--- src/rtl/sdram_multiport_arbiter.sv ---
// sdram_multiport_arbiter: round-robin burst arbiter sharing one SDRAM controller among NCH write/read stream pairs
module sdram_multiport_arbiter #(
  parameter int NCH = 4,
  parameter int BL = 8,
  parameter int CW = 9,
  parameter int RW = 13,
  parameter int BW = 2,
  parameter int FW = 8,
  parameter int RD_THRESH = 128,
  localparam int AW = CW + RW + BW,
  localparam int GW = (NCH > 1) ? $clog2(NCH) : 1
) (
  input  logic            clk_i,
  input  logic            rst_i,
  input  logic [NCH-1:0]  ch_en_i,
  input  logic [NCH-1:0]  ch_load_i,
  input  logic [NCH*AW-1:0] ch_wr_base_i,
  input  logic [NCH*AW-1:0] ch_wr_max_i,
  input  logic [NCH*AW-1:0] ch_rd_base_i,
  input  logic [NCH*AW-1:0] ch_rd_max_i,
  input  logic [NCH*FW-1:0] ch_wr_level_i,
  input  logic [NCH*FW-1:0] ch_rd_level_i,
  output logic            sd_wr_o,
  output logic            sd_rd_o,
  output logic [CW-1:0]   sd_caddr_o,
  output logic [RW-1:0]   sd_raddr_o,
  output logic [BW-1:0]   sd_baddr_o,
  input  logic            sd_ack_i,
  input  logic            sd_wdata_vaild_i,
  input  logic            sd_rdata_vaild_i,
  input  logic            sd_wdata_done_i,
  input  logic            sd_rdata_done_i,
  output logic [NCH-1:0]  ch_wr_vaild_o,
  output logic [NCH-1:0]  ch_rd_vaild_o,
  output logic [GW-1:0]   grant_ch_o,
  output logic            grant_dir_o,
  output logic            busy_o
);
  localparam int NS = 2 * NCH;
  localparam int SW = $clog2(NS);
  typedef enum logic [1:0] {IDLE, ISSUE, XFER} state_t;
  state_t state_q, state_d;
  logic sd_wr_q, sd_wr_d, sd_rd_q, sd_rd_d;
  logic [AW-1:0] addr_q, addr_d;
  logic [GW-1:0] gch_q, gch_d, win_ch;
  logic gdir_q, gdir_d, win_dir, found, done;
  logic [SW-1:0] rr_q, rr_d, win;
  logic [NS-1:0] req;
  logic [AW-1:0] wr_ptr_q [NCH];
  logic [AW-1:0] wr_ptr_d [NCH];
  logic [AW-1:0] rd_ptr_q [NCH];
  logic [AW-1:0] rd_ptr_d [NCH];
  logic [AW-1:0] wr_base [NCH];
  logic [AW-1:0] wr_max [NCH];
  logic [AW-1:0] rd_base [NCH];
  logic [AW-1:0] rd_max [NCH];
  int idx;
  // one extra bit keeps ptr+BL from wrapping before the compare against max
  function automatic logic [AW-1:0] adv(input logic [AW-1:0] p, input logic [AW-1:0] mx,
                                        input logic [AW-1:0] b);
    logic [AW:0] n;
    n = {1'b0, p} + (AW+1)'(BL);
    return (n >= {1'b0, mx}) ? b : n[AW-1:0];
  endfunction
  for (genvar g = 0; g < NCH; g++) begin : g_ch
    assign wr_base[g] = ch_wr_base_i[g*AW +: AW];
    assign wr_max[g] = ch_wr_max_i[g*AW +: AW];
    assign rd_base[g] = ch_rd_base_i[g*AW +: AW];
    assign rd_max[g] = ch_rd_max_i[g*AW +: AW];
    assign req[2*g] = ch_en_i[g] & ~ch_load_i[g] & (32'(ch_wr_level_i[g*FW +: FW]) >= BL);
    assign req[2*g+1] = ch_en_i[g] & ~ch_load_i[g] & (32'(ch_rd_level_i[g*FW +: FW]) < RD_THRESH);
  end
  // slots interleave wr0, rd0, wr1, ...; search begins at rr_q
  always_comb begin
    win = '0;
    found = 1'b0;
    idx = 0;
    for (int k = 0; k < NS; k++) begin
      idx = int'(rr_q) + k;
      idx = (idx >= NS) ? idx - NS : idx;
      if (!found && req[SW'(idx)]) begin
        found = 1'b1;
        win = SW'(idx);
      end
    end
  end
  assign win_ch = GW'(win >> 1);
  assign win_dir = ~win[0];
  assign done = gdir_q ? sd_wdata_done_i : sd_rdata_done_i;
  always_comb begin
    state_d = state_q;
    sd_wr_d = sd_wr_q;
    sd_rd_d = sd_rd_q;
    addr_d = addr_q;
    gch_d = gch_q;
    gdir_d = gdir_q;
    rr_d = rr_q;
    wr_ptr_d = wr_ptr_q;
    rd_ptr_d = rd_ptr_q;
    case (state_q)
      IDLE: if (found) begin
        state_d = ISSUE;
        gch_d = win_ch;
        gdir_d = win_dir;
        addr_d = win_dir ? wr_ptr_q[win_ch] : rd_ptr_q[win_ch];
        sd_wr_d = win_dir;
        sd_rd_d = ~win_dir;
        rr_d = (win == SW'(NS - 1)) ? '0 : win + 1'b1;
      end
      ISSUE: if (sd_ack_i) begin
        state_d = XFER;
        sd_wr_d = 1'b0;
        sd_rd_d = 1'b0;
      end
      XFER: if (done) begin
        state_d = IDLE;
        if (gdir_q) wr_ptr_d[gch_q] = adv(wr_ptr_q[gch_q], wr_max[gch_q], wr_base[gch_q]);
        else rd_ptr_d[gch_q] = adv(rd_ptr_q[gch_q], rd_max[gch_q], rd_base[gch_q]);
      end
      default: state_d = IDLE;
    endcase
    // a reload overrides any advance landing in the same cycle
    for (int i = 0; i < NCH; i++) begin
      wr_ptr_d[i] = ch_load_i[i] ? wr_base[i] : wr_ptr_d[i];
      rd_ptr_d[i] = ch_load_i[i] ? rd_base[i] : rd_ptr_d[i];
    end
  end
  always_ff @(posedge clk_i) begin
    if (rst_i) begin
      state_q <= IDLE;
      sd_wr_q <= 1'b0;
      sd_rd_q <= 1'b0;
      addr_q <= '0;
      gch_q <= '0;
      gdir_q <= 1'b0;
      rr_q <= '0;
      for (int i = 0; i < NCH; i++) begin
        wr_ptr_q[i] <= wr_base[i];
        rd_ptr_q[i] <= rd_base[i];
      end
    end else begin
      state_q <= state_d;
      sd_wr_q <= sd_wr_d;
      sd_rd_q <= sd_rd_d;
      addr_q <= addr_d;
      gch_q <= gch_d;
      gdir_q <= gdir_d;
      rr_q <= rr_d;
      wr_ptr_q <= wr_ptr_d;
      rd_ptr_q <= rd_ptr_d;
    end
  end
  always_comb begin
    ch_wr_vaild_o = '0;
    ch_rd_vaild_o = '0;
    if (state_q == XFER) begin
      if (gdir_q) ch_wr_vaild_o[gch_q] = sd_wdata_vaild_i;
      else ch_rd_vaild_o[gch_q] = sd_rdata_vaild_i;
    end
  end
  assign sd_wr_o = sd_wr_q;
  assign sd_rd_o = sd_rd_q;
  assign sd_caddr_o = addr_q[CW-1:0];
  assign sd_raddr_o = addr_q[CW+RW-1:CW];
  assign sd_baddr_o = addr_q[AW-1:CW+RW];
  assign grant_ch_o = gch_q;
  assign grant_dir_o = gdir_q;
  assign busy_o = state_q != IDLE;
endmodule

--- config.mk ---
export PLATFORM = asap7
export DESIGN_NAME = sdram_multiport_arbiter
export DESIGN_NICKNAME = d
export VERILOG_FILES = /design/src/rtl/sdram_multiport_arbiter.sv
export SDC_FILE = /design/constraint.sdc
export NUM_CORES = 1
export LEC_CHECK = 0
export BUFFER_PORTS_ARGS = -buffer_cell BUFx2_ASAP7_75t_R
export CELL_PAD_IN_SITES_DETAIL_PLACEMENT = 1
export CELL_PAD_IN_SITES_GLOBAL_PLACEMENT = 2
export CORE_MARGIN = 3
export CORE_UTILIZATION = 38
export CORNER = BC
export CTS_BUF_LIST = BUFx16f_ASAP7_75t_R
export DETAILED_ROUTE_END_ITERATION = 8
export PLACE_DENSITY_LB_ADDON = 0.1
export SLEW_MARGIN = 0
export SYNTH_ARGS = -nofsm -noshare
export SYNTH_HDL_FRONTEND = slang
export SYNTH_SLANG_ARGS = --single-unit
export TNS_END_PERCENT = 30
--- constraint.sdc ---
# times in ps, capacitances in fF
create_clock -name clk_i -period 1085 [get_ports clk_i]
set_clock_uncertainty 10 [all_clocks]
set_input_delay 217 -clock clk_i [delete_from_list [all_inputs] [get_ports clk_i]]
set_output_delay 217 -clock clk_i [all_outputs]
set_load 0.5 [all_outputs]
# == Yosys cells after proc, flatten, opt, wreduce, memory -nomap -nowiden ==
# Cells that the tools add are included.
# word_totals
ff_bits,226
ramBits,0
latch_bits,0
mem_bits_ro,0
inputBits,463
out_inout_bits,38
memories,0
wordCells,249
# classes
mul,0
addsub,18
mux,112
reduce_logical,42
n_lt_le_gt_ge,31
bitwise_logic,21
n_shift,0
n_eq_ne,10
div,0
# ops
op,n
96-bit two-way mux,8
24-bit two-way mux,28
24-bit binary-select mux with 2-bit select,8
96-bit bitwise mux,2
3-bit two-way mux,17
24-bit by 4-bit adder with 25-bit output (second input constant),2
25-bit by 24-bit >= comparator with 1-bit output,2
24-bit demux with 2-bit select,1
3-bit by 5-bit less-than comparator with 1-bit output (second input constant),8
3-bit nonzero test,12
8-bit by 4-bit >= comparator with 1-bit output (second input constant),4
8-bit less-than comparator (second input constant),4
3-bit AND reduction,10
1-bit two-way mux,29
4-bit >= comparator (second input constant),7
1-bit binary-select mux with 3-bit select,8
3-bit by 1-bit subtractor with 3-bit output (second input constant),8
3-bit by 3-bit adder with 4-bit output (second input constant),4
4-bit two-way mux,4
1-bit bitwise AND,12
3-bit inequality test (second input constant),4
1-bit logical AND,9
3-bit by 2-bit adder with 4-bit output (second input constant),2
4-bit bitwise AND,2
21 further kinds,39

# == Longest topological paths before layout ==
# Gate-level depths: netlist of the first run.
# logic_depth
depth_word,33
ltp_mapped,19
depth_no_buf,12

# == Worst setup path after synthesis of the first run ==
# OpenSTA, ideal clock, no wires.
# synth_path
path_type,input to register
startpoint,input port ch_wr_level_i[11]
endpoint,register addr_q[10]
arrival_ps,556.1
setup_slack_ps,503.5
setup_ps,15.4
t_required_ps,1059.6
stages,13
path_cell_list,OR5x1 > OA21x2 > AND3x1 > OR3x1 > AOI22x1 > AND3x1 > AND2x2 > AOI211x1 > OR3x1 > BUFx2 > INVx1 > BUFx2 > AO221x1
# synth_via
elab_chain_cells,32
elab_cells_between_ends,65
cone_classes,order compare: 1; mux: 47; bitwise: 2; reduce/logical: 15
# synth_rtl
element,line,text
"start, declared",21,"input logic [NCH*FW-1:0] ch_wr_level_i,"
8-bit by 4-bit >= comparator with 1-bit output *,70,assign req[2*g] = ch_en_i[g] & ~ch_load_i[g] & (32'(ch_wr_level_i[g*FW +: FW]) >= BL);
1-bit bitwise AND *,70,
1-bit binary-select mux with 3-bit select,81,if (!found && req[SW'(idx)]) begin
1-bit two-way mux (not written as such) (2 in a row),81,
1-bit two-way mux,81,
1-bit logical NOT,81,
1-bit logical AND,81,
1-bit two-way mux,81,
[14 not listed],--,
1-bit two-way mux,81,
1-bit logical NOT,81,
1-bit logical AND,81,
3-bit two-way mux,81,
2-bit NOT with 3-bit output (not written as such),105,addr_d = win_dir ? wr_ptr_q[win_ch] : rd_ptr_q[win_ch];
24-bit binary-select mux with 2-bit select,105,
24-bit two-way mux (not written as such) (2 in a row),105,
24-bit two-way mux,105,
"end signal, assigned",145,addr_q <= addr_d;
"end, declared",44,"logic [AW-1:0] addr_q, addr_d;"
# Every way passes the cells marked *; elsewhere a longest branch is shown, timed or not. The select of a mux whose other input is x is not followed.
# A chain may end at the register's enable or synchronous reset.

# == Worst setup path in the final report of the first run ==
# layout_path
startpoint,register gch_q[1] (netlist: grant_ch_o[1])
endpoint,register wr_ptr_q[76] (netlist name)
# layout_via
elab_chain_cells,13
elab_cells_between_ends,24
cone_classes,add/sub: 1; order compare: 3; mux: 18; bitwise: 1; reduce/logical: 1
# layout_rtl
element,line,text
"start, declared",45,"logic [GW-1:0] gch_q, gch_d, win_ch;"
"start signal, assigned",146,gch_q <= gch_d;
2-bit NOT with 3-bit output (not written as such) *,117,"if (gdir_q) wr_ptr_d[gch_q] = adv(wr_ptr_q[gch_q], wr_max[gch_q], wr_base[gch_q]);"
24-bit binary-select mux with 2-bit select,117,
24-bit two-way mux (not written as such) (2 in a row),117,
24-bit by 4-bit adder with 25-bit output,62,"n = {1'b0, p} + (AW+1)'(BL);"
25-bit by 24-bit >= comparator with 1-bit output,63,"return (n >= {1'b0, mx}) ? b : n[AW-1:0];"
24-bit two-way mux,63,
96-bit bitwise mux *,117,
96-bit two-way mux *,117,
96-bit two-way mux *,115,XFER: if (done) begin
96-bit two-way mux *,100,case (state_q)
24-bit two-way mux *,124,wr_ptr_d[i] = ch_load_i[i] ? wr_base[i] : wr_ptr_d[i];
96-bit two-way mux *,129,if (rst_i) begin
"end signal, assigned by index",138,wr_ptr_q[i] <= wr_base[i];
"end signal, assigned",149,wr_ptr_q <= wr_ptr_d;
"end, declared",49,logic [AW-1:0] wr_ptr_q [NCH];
# Marks and branches as above.

==> impl_metrics.prom, run 1 <==
# TYPE chip_impl_metric gauge
chip_impl_metric{name="final_max_slew_viol_count",unit=""} 0
chip_impl_metric{name="internal_power",unit="mW"} 1.882
chip_impl_info{name="ws_path_type",value="register to register"} 1
chip_impl_metric{name="final_layout_size_suffix_gt1_frac",unit=""} 0.4350
chip_impl_metric{name="power.switching",unit="mW"} 1.834
chip_impl_metric{name="place.port_buffers",unit=""} 460
chip_impl_metric{name="dp_slack",unit="ps"} 320.6
chip_impl_metric{name="postCtsSetupRepairBufs",unit=""} 0
chip_impl_info{name="grt_setup_unrepaired",value="no"} 1
chip_impl_metric{name="critPathMaxFanout",unit=""} 93
chip_impl_metric{name="maximum_operating_frequency",unit="MHz"} 1240
chip_impl_info{name="tritoncts",value="done"} 1
chip_impl_metric{name="power.density",unit="nW/um2"} 10470
chip_impl_metric{name="number_of_hold_violations_in_the_final_report",unit=""} 0
chip_impl_metric{name="critical_path_required",unit="ps"} 1129
chip_impl_metric{name="cts-hold-fix-buffers",unit=""} 0
chip_impl_metric{name="worst_slew_margin_rel",unit=""} 0.02906
chip_impl_metric{name="yosys_warnings",unit=""} 1
chip_impl_metric{name="synth-seq-area-share",unit=""} 0.2020
chip_impl_metric{name="number_of_violations_of_the_max_capacitance_limit",unit=""} 0
chip_impl_metric{name="setup_ws",unit="ps"} 278.4
chip_impl_metric{name="fillers",unit=""} 5607
chip_impl_info{name="setup.worst_path.end_class",value="register"} 1
chip_impl_metric{name="timing.setup.tns",unit="ps"} 0
chip_impl_metric{name="cts_buffers",unit=""} 15
chip_impl_metric{name="via_count_of_the_first_global_routing_pass",unit=""} 27520
chip_impl_metric{name="synthToLayoutAreaGrowth",unit="%"} 9.311
chip_impl_metric{name="syn_area",unit="um2"} 324.8
chip_impl_info{name="yosys-top-cells-count",value="AO21x1_ASAP7_75t_R, INVx1_ASAP7_75t_R, DFFHQNx1_ASAP7_75t_R"} 1
chip_impl_metric{name="die_area",unit="um2"} 1241
chip_impl_info{name="ctsRootBufferMaster",value="BUFx16f_ASAP7_75t_R"} 1
chip_impl_metric{name="switching_share",unit=""} 0.4936
chip_impl_metric{name="final_min_period_over_clock_period",unit=""} 0.7434
chip_impl_metric{name="syn_area_per_cell",unit="um2"} 0.1151
chip_impl_metric{name="drc_errors",unit=""} 0
chip_impl_metric{name="mappedNetlistNets",unit=""} 3284
chip_impl_metric{name="net_count_reported_at_finish",unit=""} 3533
chip_impl_metric{name="finalWorstPathRequiredPeriod",unit="ps"} 806.6
chip_impl_metric{name="synth_cell_types",unit=""} 46
chip_impl_metric{name="routabilityCongestion",unit=""} 0.5949
chip_impl_metric{name="grt_pass1_wl",unit="um"} 19060
chip_impl_metric{name="remaining_antenna_violation_count",unit=""} 0
chip_impl_metric{name="drt_iter0_markers",unit=""} 744
chip_impl_metric{name="placeable_core_region",unit="um2"} 842.4
chip_impl_metric{name="cp_data_arrival_time",unit="ps"} 850
chip_impl_info{name="outcome",value="finished clean"} 1
chip_impl_metric{name="cts.path.max_buffers",unit=""} 3
chip_impl_metric{name="via_density",unit=""} 9.236
chip_impl_metric{name="multi_input_comb_area",unit="um2"} 225.9
chip_impl_info{name="post-synth-top-count-cell",value="AO21x1_ASAP7_75t_R"} 1
chip_impl_metric{name="num_io_pins",unit=""} 501
chip_impl_metric{name="grt_util_all_layers",unit=""} 0.1280
chip_impl_metric{name="area.sequential",unit="um2"} 65.67
chip_impl_metric{name="worst_ir_drop_vdd",unit="mV"} 5.896
chip_impl_metric{name="post_cts.resized_instances",unit=""} 0
chip_impl_metric{name="drt-total-wl",unit="um"} 14050
chip_impl_metric{name="drt_first_pass_iters",unit=""} 4
chip_impl_info{name="synthFlopType",value="DFFHQNx1_ASAP7_75t_R"} 1
chip_impl_metric{name="seq_power_share",unit=""} 0.112
chip_impl_metric{name="diodes",unit=""} 0
chip_impl_metric{name="chipHeight",unit="um"} 35.23
chip_impl_metric{name="combinationalPowerShare",unit=""} 0.814
chip_impl_metric{name="clock_sinks",unit=""} 225
chip_impl_metric{name="number_of_flip_flops_and_latches_in_the_synthesized_netlist",unit=""} 225
chip_impl_metric{name="route.vias.total",unit=""} 30900
chip_impl_metric{name="synth.top_cell.area_share",unit=""} 0.2020
chip_impl_metric{name="clock_latency",unit="ps"} 59
chip_impl_metric{name="clock_power_share",unit=""} 0.074
chip_impl_metric{name="grt_max_degree",unit=""} 121
chip_impl_metric{name="clock_tree.htree_level_count",unit=""} 1
chip_impl_metric{name="initial_utilization",unit=""} 0.3855
chip_impl_metric{name="timing_worst_slew_pin_value",unit="ps"} 310.7
chip_impl_metric{name="power.leakage",unit="nW"} 213.8
chip_impl_metric{name="rows",unit=""} 107
chip_impl_info{name="yosysTopAreaCell",value="DFFHQNx1_ASAP7_75t_R"} 1
chip_impl_metric{name="synth_async_sr_flop_share",unit=""} 0
chip_impl_metric{name="die_w",unit="um"} 35.23
chip_impl_metric{name="wl_per_cell",unit="um"} 4.198
chip_impl_metric{name="clk_transition_reported_paths",unit="ps"} 14
chip_impl_metric{name="dp_hpwl",unit="um"} 10230
chip_impl_info{name="setup.worst_path.start_class",value="register"} 1
chip_impl_metric{name="timing.final.setup_violations",unit=""} 0
chip_impl_info{name="synth.top_cells.by_area",value="DFFHQNx1_ASAP7_75t_R, AO21x1_ASAP7_75t_R, AO222x2_ASAP7_75t_R"} 1
chip_impl_metric{name="synthesis.instances",unit=""} 2821
chip_impl_metric{name="globalRouteOverflowTotal",unit=""} 0
chip_impl_info{name="worst_hold_path_type",value="register to register"} 1
## placed cells by master (no fill, tap or decap), drive strengths merged, types with 2 or more instances in the layout
master	netlist	final
BUF	249	498
AO21	396	396
INV	305	313
DFFHQN	225	225
NAND2	194	194
AND2	174	174
OA211	171	171
AND3	140	140
OR2	134	134
AO222	134	134
OA21	89	89
NOR2	65	65
OAI21	64	64
OR3	57	57
AO22	52	52
AOI21	40	40
AO211	35	35
XNOR2	34	34
OR4	32	32
AO221	30	30
AOI22	29	29
NOR3	27	27
AOI211	25	25
NAND3	20	20
AND4	16	16
AND5	14	14
AO31	12	12
XOR2	10	10
OA222	9	9
OR5	9	9
OA31	6	6
OA22	6	6
AO32	5	5
MAJ	5	5
OA221	4	4
OAI22	2	2
## area by class of cell
class | count | area share
clock buffers | 17 | 0.01536
well taps | 268 | 0.02201
clock inverters | 8 | 0.001520
flip-flops and latches | 225 | 0.1850
inverters | 305 | 0.03779
multi-input cells | 2042 | 0.6364
repair buffers | 481 | 0.1019
## worst max-delay path, cell delays in order, from the launching register on
cell	delay, ps
DFFHQNx3_ASAP7_75t_R	84
BUFx6f_ASAP7_75t_R	53
BUFx3_ASAP7_75t_R	45
AND2x2_ASAP7_75t_R	53
AOI211x1_ASAP7_75t_R	18
OA222x2_ASAP7_75t_R	43
AND5x2_ASAP7_75t_R	52
AND3x1_ASAP7_75t_R	37
OA221x2_ASAP7_75t_R	19
AND5x1_ASAP7_75t_R	32
AND4x1_ASAP7_75t_R	23
AO21x2_ASAP7_75t_R	82
NOR3x1_ASAP7_75t_R	26
OR4x1_ASAP7_75t_R	38
AO222x2_ASAP7_75t_R	34
## state kept, by name, indices dropped and copies added, names as in the netlist
signal	count
grant_ch_o	2
sd_wr_o	1
rd_ptr_q	96
wr_ptr_q	96
sd_rd_o	1
state_q	2
addr_q	24
rr_q	2
grant_dir_o	1
## through the flow
step | utilization | instance area, um2 | instances | hold slack, ps | power, mW
2_1_floorplan | - | 324.8 | 2821 | 33.55 | 2.994
3_3_place_gp | 0.4133 | 348.2 | 3318 | 34.93 | 3.366
3_5_place_dp | 0.4143 | 349.0 | 3321 | 35.18 | 3.396
4_1_cts | 0.4214 | 355.0 | 3346 | 35.73 | 3.671
5_1_grt | 0.4214 | 355.0 | 3346 | 38.57 | 3.817
6_report | 0.4214 | 355.0 | 3346 | 35.92 | 3.716
## final timing paths
check | startpoint | endpoint | slack, ps | depth (start not counted)
setup / recovery | grant_ch_o[1] | wr_ptr_q[76] | 278 | 14
hold reg to reg | sd_wr_o | sd_wr_o | 36 | 2
hold / removal | sd_wr_o | sd_wr_o | 36 | 2
setup reg to reg | grant_ch_o[1] | wr_ptr_q[76] | 278 | 14
## cells by family after synthesis
| family | count (synthesis) | synth area share |
|---|---|---|
| buffers and inverters | 554 | 0.1025 |
| and+or+nand+nor | 882 | 0.2531 |
| DFF | 225 | 0.2020 |
| adders and majority gates | 5 | 0.002020 |
| xor gates and xnor gates | 44 | 0.02173 |
| AOI/OAI and AO/OA | 1111 | 0.4186 |
## power by group through the flow
stage	Sequential (mW)	Combinational (mW)	Clock [mW]
2_1_floorplan	0.398	2.60	0
3_3_place_gp	0.424	2.94	0
3_5_place_dp	0.425	2.97	0
4_1_cts	0.416	2.98	0.275
5_1_grt	0.418	3.12	0.283
6_report	0.415	3.03	0.275
## per-layer routing
metal	vias up	GRT usage	wire [um]
M7	-	0	6
M6	2	0	0
M5	6	0.04023	752
M4	318	0.06576	1991
M3	2315	0.2397	6058
M2	17470	0.2805	5236
M1	10790	-	-
(Power assumes the default switching activity.)
==> run 2, diff against run 1 <==
Settings changed: CORE_UTILIZATION 38 to 36.
Clock period 1085 ps to 810 ps, I/O delays scaled along.
==> run 2 against run 1 <==
Against the previous run: utilization is 2.1 points lower; wire length rose by 2.0%; global-route usage down 0.39 points; design area up 0.52%; cell count rose by 0.72%; sequential power up 31%; non-clock buffer count rose by 18; hold slack gained 1.7 ps; register-to-register slack worse by 130 ps; clock power increased by 28%.
==> impl_metrics.prom, run 2 (synthesis gave the netlist of run 1 again) <==
# TYPE chip_impl_metric gauge
chip_impl_metric{name="clk_transition_reported_paths",unit="ps"} 15
chip_impl_metric{name="initial_utilization",unit=""} 0.3648
chip_impl_metric{name="dp_hpwl",unit="um"} 10650
chip_impl_metric{name="via_count_of_the_first_global_routing_pass",unit=""} 27130
chip_impl_metric{name="drt_first_pass_iters",unit=""} 5
chip_impl_metric{name="via_density",unit=""} 9.215
chip_impl_metric{name="final_layout_size_suffix_gt1_frac",unit=""} 0.4370
chip_impl_metric{name="globalRouteOverflowTotal",unit=""} 0
chip_impl_metric{name="die_w",unit="um"} 36.03
chip_impl_metric{name="power.switching",unit="mW"} 2.471
chip_impl_metric{name="clock_power_share",unit=""} 0.071
chip_impl_info{name="largest_registers_ranked_by_flip_flop_count",value="rd_ptr_q x96, wr_ptr_q x96, addr_q x24"} 1
chip_impl_metric{name="clock_sinks",unit=""} 225
chip_impl_info{name="ws_path_type",value="register to register"} 1
chip_impl_metric{name="worst_slew_margin_rel",unit=""} 0.06400
chip_impl_info{name="setup.worst_path.end_class",value="register"} 1
chip_impl_info{name="ctsRootBufferMaster",value="BUFx16f_ASAP7_75t_R"} 1
chip_impl_metric{name="fillers",unit=""} 5833
chip_impl_metric{name="number_of_hold_violations_in_the_final_report",unit=""} 0
chip_impl_metric{name="utilization",unit=""} 0.4009
chip_impl_metric{name="postCtsSetupRepairBufs",unit=""} 0
chip_impl_metric{name="cts.path.max_buffers",unit=""} 3
chip_impl_metric{name="maximum_operating_frequency",unit="MHz"} 1520
chip_impl_metric{name="timing.setup.tns",unit="ps"} 0
chip_impl_metric{name="number_of_violations_of_the_max_capacitance_limit",unit=""} 0
chip_impl_metric{name="hold_ws",unit="ps"} 37.64
chip_impl_metric{name="place.port_buffers",unit=""} 460
chip_impl_metric{name="internal_power",unit="mW"} 2.511
chip_impl_info{name="timing.critical_path.cells",value="BUFx6f > OA211x2 > OA222x2 > AND3x1 > BUFx3 > AO31x2 > OA31x2 > AO32x1 > OR2x2 > OA22x2 > NAND2x2 > AO21x1 > AO222x2"} 1
chip_impl_metric{name="post_cts.resized_instances",unit=""} 0
chip_impl_info{name="grt_setup_unrepaired",value="no"} 1
chip_impl_metric{name="clock_tree.htree_level_count",unit=""} 1
chip_impl_metric{name="clock_latency",unit="ps"} 59
chip_impl_metric{name="diodes",unit=""} 0
chip_impl_info{name="outcome",value="finished clean"} 1
chip_impl_metric{name="timing.final.setup_violations",unit=""} 0
chip_impl_metric{name="critical_path_required",unit="ps"} 847
chip_impl_metric{name="switching_share",unit=""} 0.4960
chip_impl_metric{name="worst_ir_drop_vdd",unit="mV"} 5.503
chip_impl_metric{name="synthToLayoutAreaGrowth",unit="%"} 9.877
chip_impl_metric{name="critPathMaxFanout",unit=""} 116
chip_impl_metric{name="final_min_period_over_clock_period",unit=""} 0.8120
chip_impl_metric{name="rows",unit=""} 110
chip_impl_metric{name="cp_data_arrival_time",unit="ps"} 695
chip_impl_metric{name="remaining_antenna_violation_count",unit=""} 0
chip_impl_info{name="tritoncts",value="done"} 1
chip_impl_metric{name="drt_iter0_markers",unit=""} 841
chip_impl_metric{name="cts_buffers",unit=""} 15
chip_impl_metric{name="timing_worst_slew_pin_value",unit="ps"} 299.5
chip_impl_metric{name="final_cells",unit=""} 3370
chip_impl_metric{name="grt_pass1_wl",unit="um"} 19390
chip_impl_metric{name="power.leakage",unit="nW"} 215.6
chip_impl_metric{name="chipHeight",unit="um"} 36.03
chip_impl_metric{name="die_area",unit="um2"} 1298
chip_impl_metric{name="final_max_slew_viol_count",unit=""} 0
chip_impl_metric{name="finalWorstPathRequiredPeriod",unit="ps"} 657.7
chip_impl_metric{name="cts-hold-fix-buffers",unit=""} 0
chip_impl_metric{name="slowest_delay",unit="ps"} 68
chip_impl_metric{name="seq_power_share",unit=""} 0.109
chip_impl_info{name="layout.cells.most_common_list",value="BUFx2_ASAP7_75t_R, AO21x1_ASAP7_75t_R, INVx1_ASAP7_75t_R"} 1
chip_impl_metric{name="drc_errors",unit=""} 0
chip_impl_info{name="setup.worst_path.start_class",value="register"} 1
chip_impl_metric{name="grt_util_all_layers",unit=""} 0.1241
chip_impl_metric{name="num_io_pins",unit=""} 501
chip_impl_metric{name="wl_per_cell",unit="um"} 4.250
chip_impl_metric{name="routabilityCongestion",unit=""} 0.6053
chip_impl_info{name="worst_hold_path_type",value="register to register"} 1
chip_impl_info{name="mostFrequentLayoutCell",value="BUFx2_ASAP7_75t_R"} 1
chip_impl_metric{name="route.vias.total",unit=""} 31060
chip_impl_metric{name="drt-total-wl",unit="um"} 14320
chip_impl_metric{name="placeable_core_region",unit="um2"} 890.1
chip_impl_metric{name="combinationalPowerShare",unit=""} 0.820
chip_impl_metric{name="grt_max_degree",unit=""} 136
chip_impl_metric{name="net_count_reported_at_finish",unit=""} 3551
chip_impl_metric{name="placed_cells_incl_taps",unit=""} 3347
chip_impl_metric{name="power.density",unit="nW/um2"} 13960
chip_impl_info{name="slowest_stage",value="DFFHQNx3_ASAP7_75t_R"} 1
## run 2: cell types whose count changed in the layout (fill, tap and decap cells not counted), sizes merged
cell,before,now
BUF,498,515
INV,313,312
## run 2: through the flow
stage	setup slack [ps]	cell area (um2)	total power, mW
4_1_cts	210.6	356.8	4.925
3_3_place_gp	173.3	350.5	4.534
6_report	152.3	356.8	4.982
5_1_grt	151.1	356.8	5.121
3_5_place_dp	175.9	351.3	4.572
2_1_floorplan	283.5	324.8	4.011
## run 2: routing by layer
| layer | up-vias | track usage | routed length (um) |
|---|---|---|---|
| M1 | 10820 | - | - |
| M2 | 17700 | 0.2784 | 5484 |
| M3 | 2269 | 0.2309 | 6195 |
| M4 | 260 | 0.06278 | 1995 |
| M5 | 4 | 0.03452 | 649 |
| M6 | 0 | 0 | 0 |
| M7 | - | 0 | 0 |
## run 2: critical path: cells and delay by family, from the launching register on
kind	cells	cell delay [ps]
AOI/OAI and AO/OA	8	255
buffers and inverters	2	70
DFF	1	68
and+or+nand+nor	3	132
## run 2: power by group through the flow
stage | logic (mW) | clock network, mW | registers, mW
after floorplan | 3.48 | 0 | 0.533
after global placement | 3.98 | 0 | 0.554
after detailed placement | 4.02 | 0 | 0.555
after CTS | 4.03 | 0.352 | 0.544
after global routing | 4.21 | 0.363 | 0.546
final | 4.09 | 0.352 | 0.543
## run 2: final cells by class
cell class	instances	area [um2]	share of cell area
flip-flops and latches	225	65.67	0.1840
clock inverters	7	0.3937	0.001103
multi-input cells	2042	225.9	0.6331
repair buffers	499	38.26	0.1072
inverters	305	13.41	0.03759
clock buffers	16	5.132	0.01438
well taps	276	8.048	0.02255
## run 2: worst paths after layout
kind / slack, ps / cells after the start / endpoint / start
worst min register to register: 38 / 2 / sd_wr_o / sd_wr_o
worst min-delay path: 38 / 2 / sd_wr_o / sd_wr_o
worst max-delay path: 152 / 13 / rd_ptr_q[28] / grant_ch_o[1]
worst max register to register: 152 / 13 / rd_ptr_q[28] / grant_ch_o[1]
==> run 3, diff against run 2 <==
Settings changed: ABC_AREA set to 1, CORE_UTILIZATION 36 to 37.
Clock period 810 ps to 640 ps, I/O delays scaled along.
==> run 3 against run 2 <==
Against the previous run: flip-flop and latch count stayed put; critical path type unchanged; register-to-register slack got worse by 87 ps; design area rose by 8.4%; clock power is 43% higher; global-route usage fell by 0.44 points; critical endpoint is now rd_ptr_q[75]; via count fell by 4.2%; fmax rose by 14%; non-clock buffer count increased by 31; largest cell class unchanged; sequential power rose by 23%.
==> impl_metrics.prom, run 3 <==
# TYPE chip_impl_metric gauge
chip_impl_metric{name="place_area",unit="um2"} 380.0
chip_impl_metric{name="chipHeight",unit="um"} 36.66
chip_impl_metric{name="final_area",unit="um2"} 387.0
chip_impl_metric{name="clock_latency",unit="ps"} 61
chip_impl_metric{name="drt_iter0_markers",unit=""} 425
chip_impl_metric{name="cts.path.max_buffers",unit=""} 3
chip_impl_metric{name="worst_ir_drop_vdd",unit="mV"} 12.67
chip_impl_metric{name="number_of_flip_flops_and_latches_in_the_synthesized_netlist",unit=""} 225
chip_impl_metric{name="postCtsSetupRepairBufs",unit=""} 0
chip_impl_metric{name="synth_async_sr_flop_share",unit=""} 0
chip_impl_metric{name="yosys_warnings",unit=""} 1
chip_impl_metric{name="synth-seq-area-share",unit=""} 0.1887
chip_impl_metric{name="remaining_antenna_violation_count",unit=""} 0
chip_impl_metric{name="internal_power",unit="mW"} 2.324
chip_impl_metric{name="cts-hold-fix-buffers",unit=""} 0
chip_impl_metric{name="mappedNetlistNets",unit=""} 3311
chip_impl_metric{name="synth.top_cell.area_share",unit=""} 0.1887
chip_impl_metric{name="m4_wirelength",unit="um"} 1331
chip_impl_metric{name="seq_power_share",unit=""} 0.115
chip_impl_metric{name="synth_cell_types",unit=""} 45
chip_impl_info{name="post-synth-top-count-cell",value="NAND2x1_ASAP7_75t_R"} 1
chip_impl_metric{name="cts_buffers",unit=""} 16
chip_impl_info{name="ctsRootBufferMaster",value="BUFx16f_ASAP7_75t_R"} 1
chip_impl_metric{name="net_count_reported_at_finish",unit=""} 3660
chip_impl_info{name="synth.top_cells.by_area",value="DFFHQNx1_ASAP7_75t_R, OAI21x1_ASAP7_75t_R, NAND2x1_ASAP7_75t_R"} 1
chip_impl_metric{name="timing.setup.tns",unit="ps"} 0
chip_impl_info{name="yosysTopAreaCell",value="DFFHQNx1_ASAP7_75t_R"} 1
chip_impl_metric{name="synthesis.instances",unit=""} 2848
chip_impl_metric{name="timing_worst_slew_pin_value",unit="ps"} 214.6
chip_impl_metric{name="diodes",unit=""} 0
chip_impl_metric{name="critical_path_required",unit="ps"} 683
chip_impl_metric{name="total_power",unit="mW"} 5.795
chip_impl_metric{name="fillers",unit=""} 5966
chip_impl_metric{name="power.leakage",unit="nW"} 216.9
chip_impl_metric{name="wl_per_cell",unit="um"} 4.025
chip_impl_metric{name="rows",unit=""} 112
chip_impl_metric{name="final_min_period_over_clock_period",unit=""} 0.8981
chip_impl_metric{name="final_cells",unit=""} 3488
chip_impl_metric{name="globalRouteOverflowTotal",unit=""} 0
chip_impl_metric{name="drt_first_pass_iters",unit=""} 7
chip_impl_metric{name="route.vias.total",unit=""} 29740
chip_impl_metric{name="grt_util_all_layers",unit=""} 0.1197
chip_impl_info{name="mostFrequentLayoutCell",value="BUFx2_ASAP7_75t_R"} 1
chip_impl_metric{name="hold_ws",unit="ps"} 38.03
chip_impl_metric{name="finalWorstPathRequiredPeriod",unit="ps"} 574.8
chip_impl_metric{name="number_of_violations_of_the_max_capacitance_limit",unit=""} 0
chip_impl_info{name="outcome",value="finished clean"} 1
chip_impl_metric{name="maximum_operating_frequency",unit="MHz"} 1740
chip_impl_metric{name="syn_area",unit="um2"} 347.7
chip_impl_metric{name="num_io_pins",unit=""} 501
chip_impl_metric{name="via_count_of_the_first_global_routing_pass",unit=""} 27300
chip_impl_metric{name="routabilityCongestion",unit=""} 0.6002
chip_impl_metric{name="syn_area_per_cell",unit="um2"} 0.1221
chip_impl_metric{name="combinationalPowerShare",unit=""} 0.798
chip_impl_metric{name="drc_errors",unit=""} 0
chip_impl_info{name="yosys-top-cells-count",value="NAND2x1_ASAP7_75t_R, INVx1_ASAP7_75t_R, OAI21x1_ASAP7_75t_R"} 1
chip_impl_metric{name="final_layout_size_suffix_gt1_frac",unit=""} 0.2432
chip_impl_metric{name="dp_hpwl",unit="um"} 10930
chip_impl_metric{name="timing.final.setup_violations",unit=""} 0
chip_impl_metric{name="m2_length",unit="um"} 4874
chip_impl_metric{name="placeable_core_region",unit="um2"} 925.9
chip_impl_metric{name="synthToLayoutAreaGrowth",unit="%"} 11.29
chip_impl_metric{name="number_of_hold_violations_in_the_final_report",unit=""} 0
chip_impl_metric{name="placed_cells_incl_taps",unit=""} 3460
chip_impl_metric{name="switching_share",unit=""} 0.5989
chip_impl_metric{name="die_w",unit="um"} 36.66
chip_impl_metric{name="final_max_slew_viol_count",unit=""} 0
chip_impl_info{name="setup.worst_path.end_class",value="register"} 1
chip_impl_metric{name="post_cts.resized_instances",unit=""} 0
chip_impl_info{name="largest_registers_ranked_by_flip_flop_count",value="rd_ptr_q x96, wr_ptr_q x96, addr_q x24"} 1
chip_impl_info{name="ws_path_type",value="register to register"} 1
chip_impl_metric{name="cp_data_arrival_time",unit="ps"} 618
chip_impl_info{name="synthFlopType",value="DFFHQNx1_ASAP7_75t_R"} 1
chip_impl_metric{name="clock_sinks",unit=""} 225
chip_impl_metric{name="die_area",unit="um2"} 1344
chip_impl_info{name="tritoncts",value="done"} 1
chip_impl_metric{name="via_density",unit=""} 8.527
chip_impl_metric{name="clk_transition_reported_paths",unit="ps"} 14
chip_impl_metric{name="m3_layer_wire_length_in_the_routed_design",unit="um"} 6711
chip_impl_info{name="layout.cells.most_common_list",value="BUFx2_ASAP7_75t_R, NAND2x1_ASAP7_75t_R, INVx1_ASAP7_75t_R"} 1
chip_impl_metric{name="initial_utilization",unit=""} 0.3755
chip_impl_metric{name="place.port_buffers",unit=""} 460
chip_impl_metric{name="power.density",unit="nW/um2"} 14980
chip_impl_info{name="setup.worst_path.start_class",value="register"} 1
chip_impl_metric{name="clock_tree.htree_level_count",unit=""} 1
chip_impl_metric{name="critPathMaxFanout",unit=""} 40
chip_impl_metric{name="clock_power_share",unit=""} 0.087
chip_impl_metric{name="worst_slew_margin_rel",unit=""} 0.3293
chip_impl_metric{name="drt-total-wl",unit="um"} 14040
chip_impl_metric{name="power.switching",unit="mW"} 3.471
chip_impl_info{name="worst_hold_path_type",value="register to register"} 1
chip_impl_info{name="grt_setup_unrepaired",value="no"} 1
chip_impl_metric{name="grt_max_degree",unit=""} 55
chip_impl_metric{name="grt_pass1_wl",unit="um"} 19210
run 3: cell count changes after synthesis, moves of 72 or more:
cell                 previous run  this run
AND2x2_ASAP7_75t_R            174        28
AND3x1_ASAP7_75t_R            140        33
AO21x1_ASAP7_75t_R            394        27
AO222x2_ASAP7_75t_R           134         0
AO22x1_ASAP7_75t_R             52       124
AOI21x1_ASAP7_75t_R            40       255
AOI22x1_ASAP7_75t_R            29       223
INVx1_ASAP7_75t_R             303       385
NAND2x1_ASAP7_75t_R           193       389
NAND3x1_ASAP7_75t_R            20       118
NOR2x1_ASAP7_75t_R             65       198
OA211x2_ASAP7_75t_R           171         2
OAI21x1_ASAP7_75t_R            64       322
OR2x2_ASAP7_75t_R             134         5
run 3: final cells by class:
cell class	count	area, um2	area share
clock inverters	9	0.8311	0.002148
clock buffers	19	6.094	0.01575
multi-input cells	2024	247.1	0.6385
well taps	281	8.194	0.02117
flip-flops and latches	225	65.61	0.1695
repair buffers	530	41.12	0.1063
inverters	400	18.05	0.04664
run 3: through the flow:
step | worst slack (ps) | utilization
after floorplan | 166.3 | -
after global placement | 74.27 | 0.4105
after detailed placement | 71.35 | 0.4105
after CTS | 73.95 | 0.4179
after global routing | 50.33 | 0.4179
final | 65.23 | 0.4179
run 3: critical path: stages, from the launching register on:
cell and delay [ps]:
DFFHQNx1_ASAP7_75t_R 69, BUFx3_ASAP7_75t_R 37, AND2x4_ASAP7_75t_R 35, AOI22x1_ASAP7_75t_R 26
NAND2x1_ASAP7_75t_R 25, NAND2x2_ASAP7_75t_R 28, NOR2x1_ASAP7_75t_R 21, NAND2x2_ASAP7_75t_R 16
NOR2x2_ASAP7_75t_R 20, NAND2x2_ASAP7_75t_R 15, NAND3x1_ASAP7_75t_R 18, INVx2_ASAP7_75t_R 9
NOR2x1_ASAP7_75t_R 8, NAND2x1_ASAP7_75t_R 16, NOR2x1_ASAP7_75t_R 16, NAND2x2_ASAP7_75t_R 17
INVx1_ASAP7_75t_R 10, AOI21x1_ASAP7_75t_R 39, BUFx6f_ASAP7_75t_R 32, AOI21x1_ASAP7_75t_R 22
OAI21x1_ASAP7_75t_R 17, NAND2x1_ASAP7_75t_R 9
run 3: worst paths after layout:
kind | start | endpoint | slack (ps) | depth (start not counted)
max | grant_ch_o[1] | rd_ptr_q[75] | 65 | 21
min | wr_ptr_q[14] | wr_ptr_q[14] | 38 | 3
max reg2reg | grant_ch_o[1] | rd_ptr_q[75] | 65 | 21
min reg2reg | wr_ptr_q[14] | wr_ptr_q[14] | 38 | 3
run 3: layer usage:
metal,GRT usage,part of all wire,vias up
M1,-,-,10480
M2,0.2420,0.35,16990
M3,0.2454,0.48,1810
M4,0.03989,0.095,460
M5,0.05509,0.079,10
M6,0,0.00028,0
M7,0,0,-
run 3: cell families after synthesis:
logic type,synth area share
flip-flops,0.1887
buffers and inverters,0.1013
AND/OR/NAND/NOR,0.2960
adder cells (fa/ha/maj),0.001132
XOR/XNOR,0.01526
AO/OA/AOI/OAI,0.3977
run 3: power groups by stage:
| stage | registers [mW] | logic (mW) | clock network (mW) |
|---|---|---|---|
| global route | 0.669 | 4.79 | 0.522 |
| CTS | 0.667 | 4.60 | 0.506 |
| floorplan | 0.661 | 3.90 | 0 |
| detailed placement | 0.681 | 4.60 | 0 |
| global placement | 0.680 | 4.56 | 0 |
| finish | 0.666 | 4.62 | 0.505 |
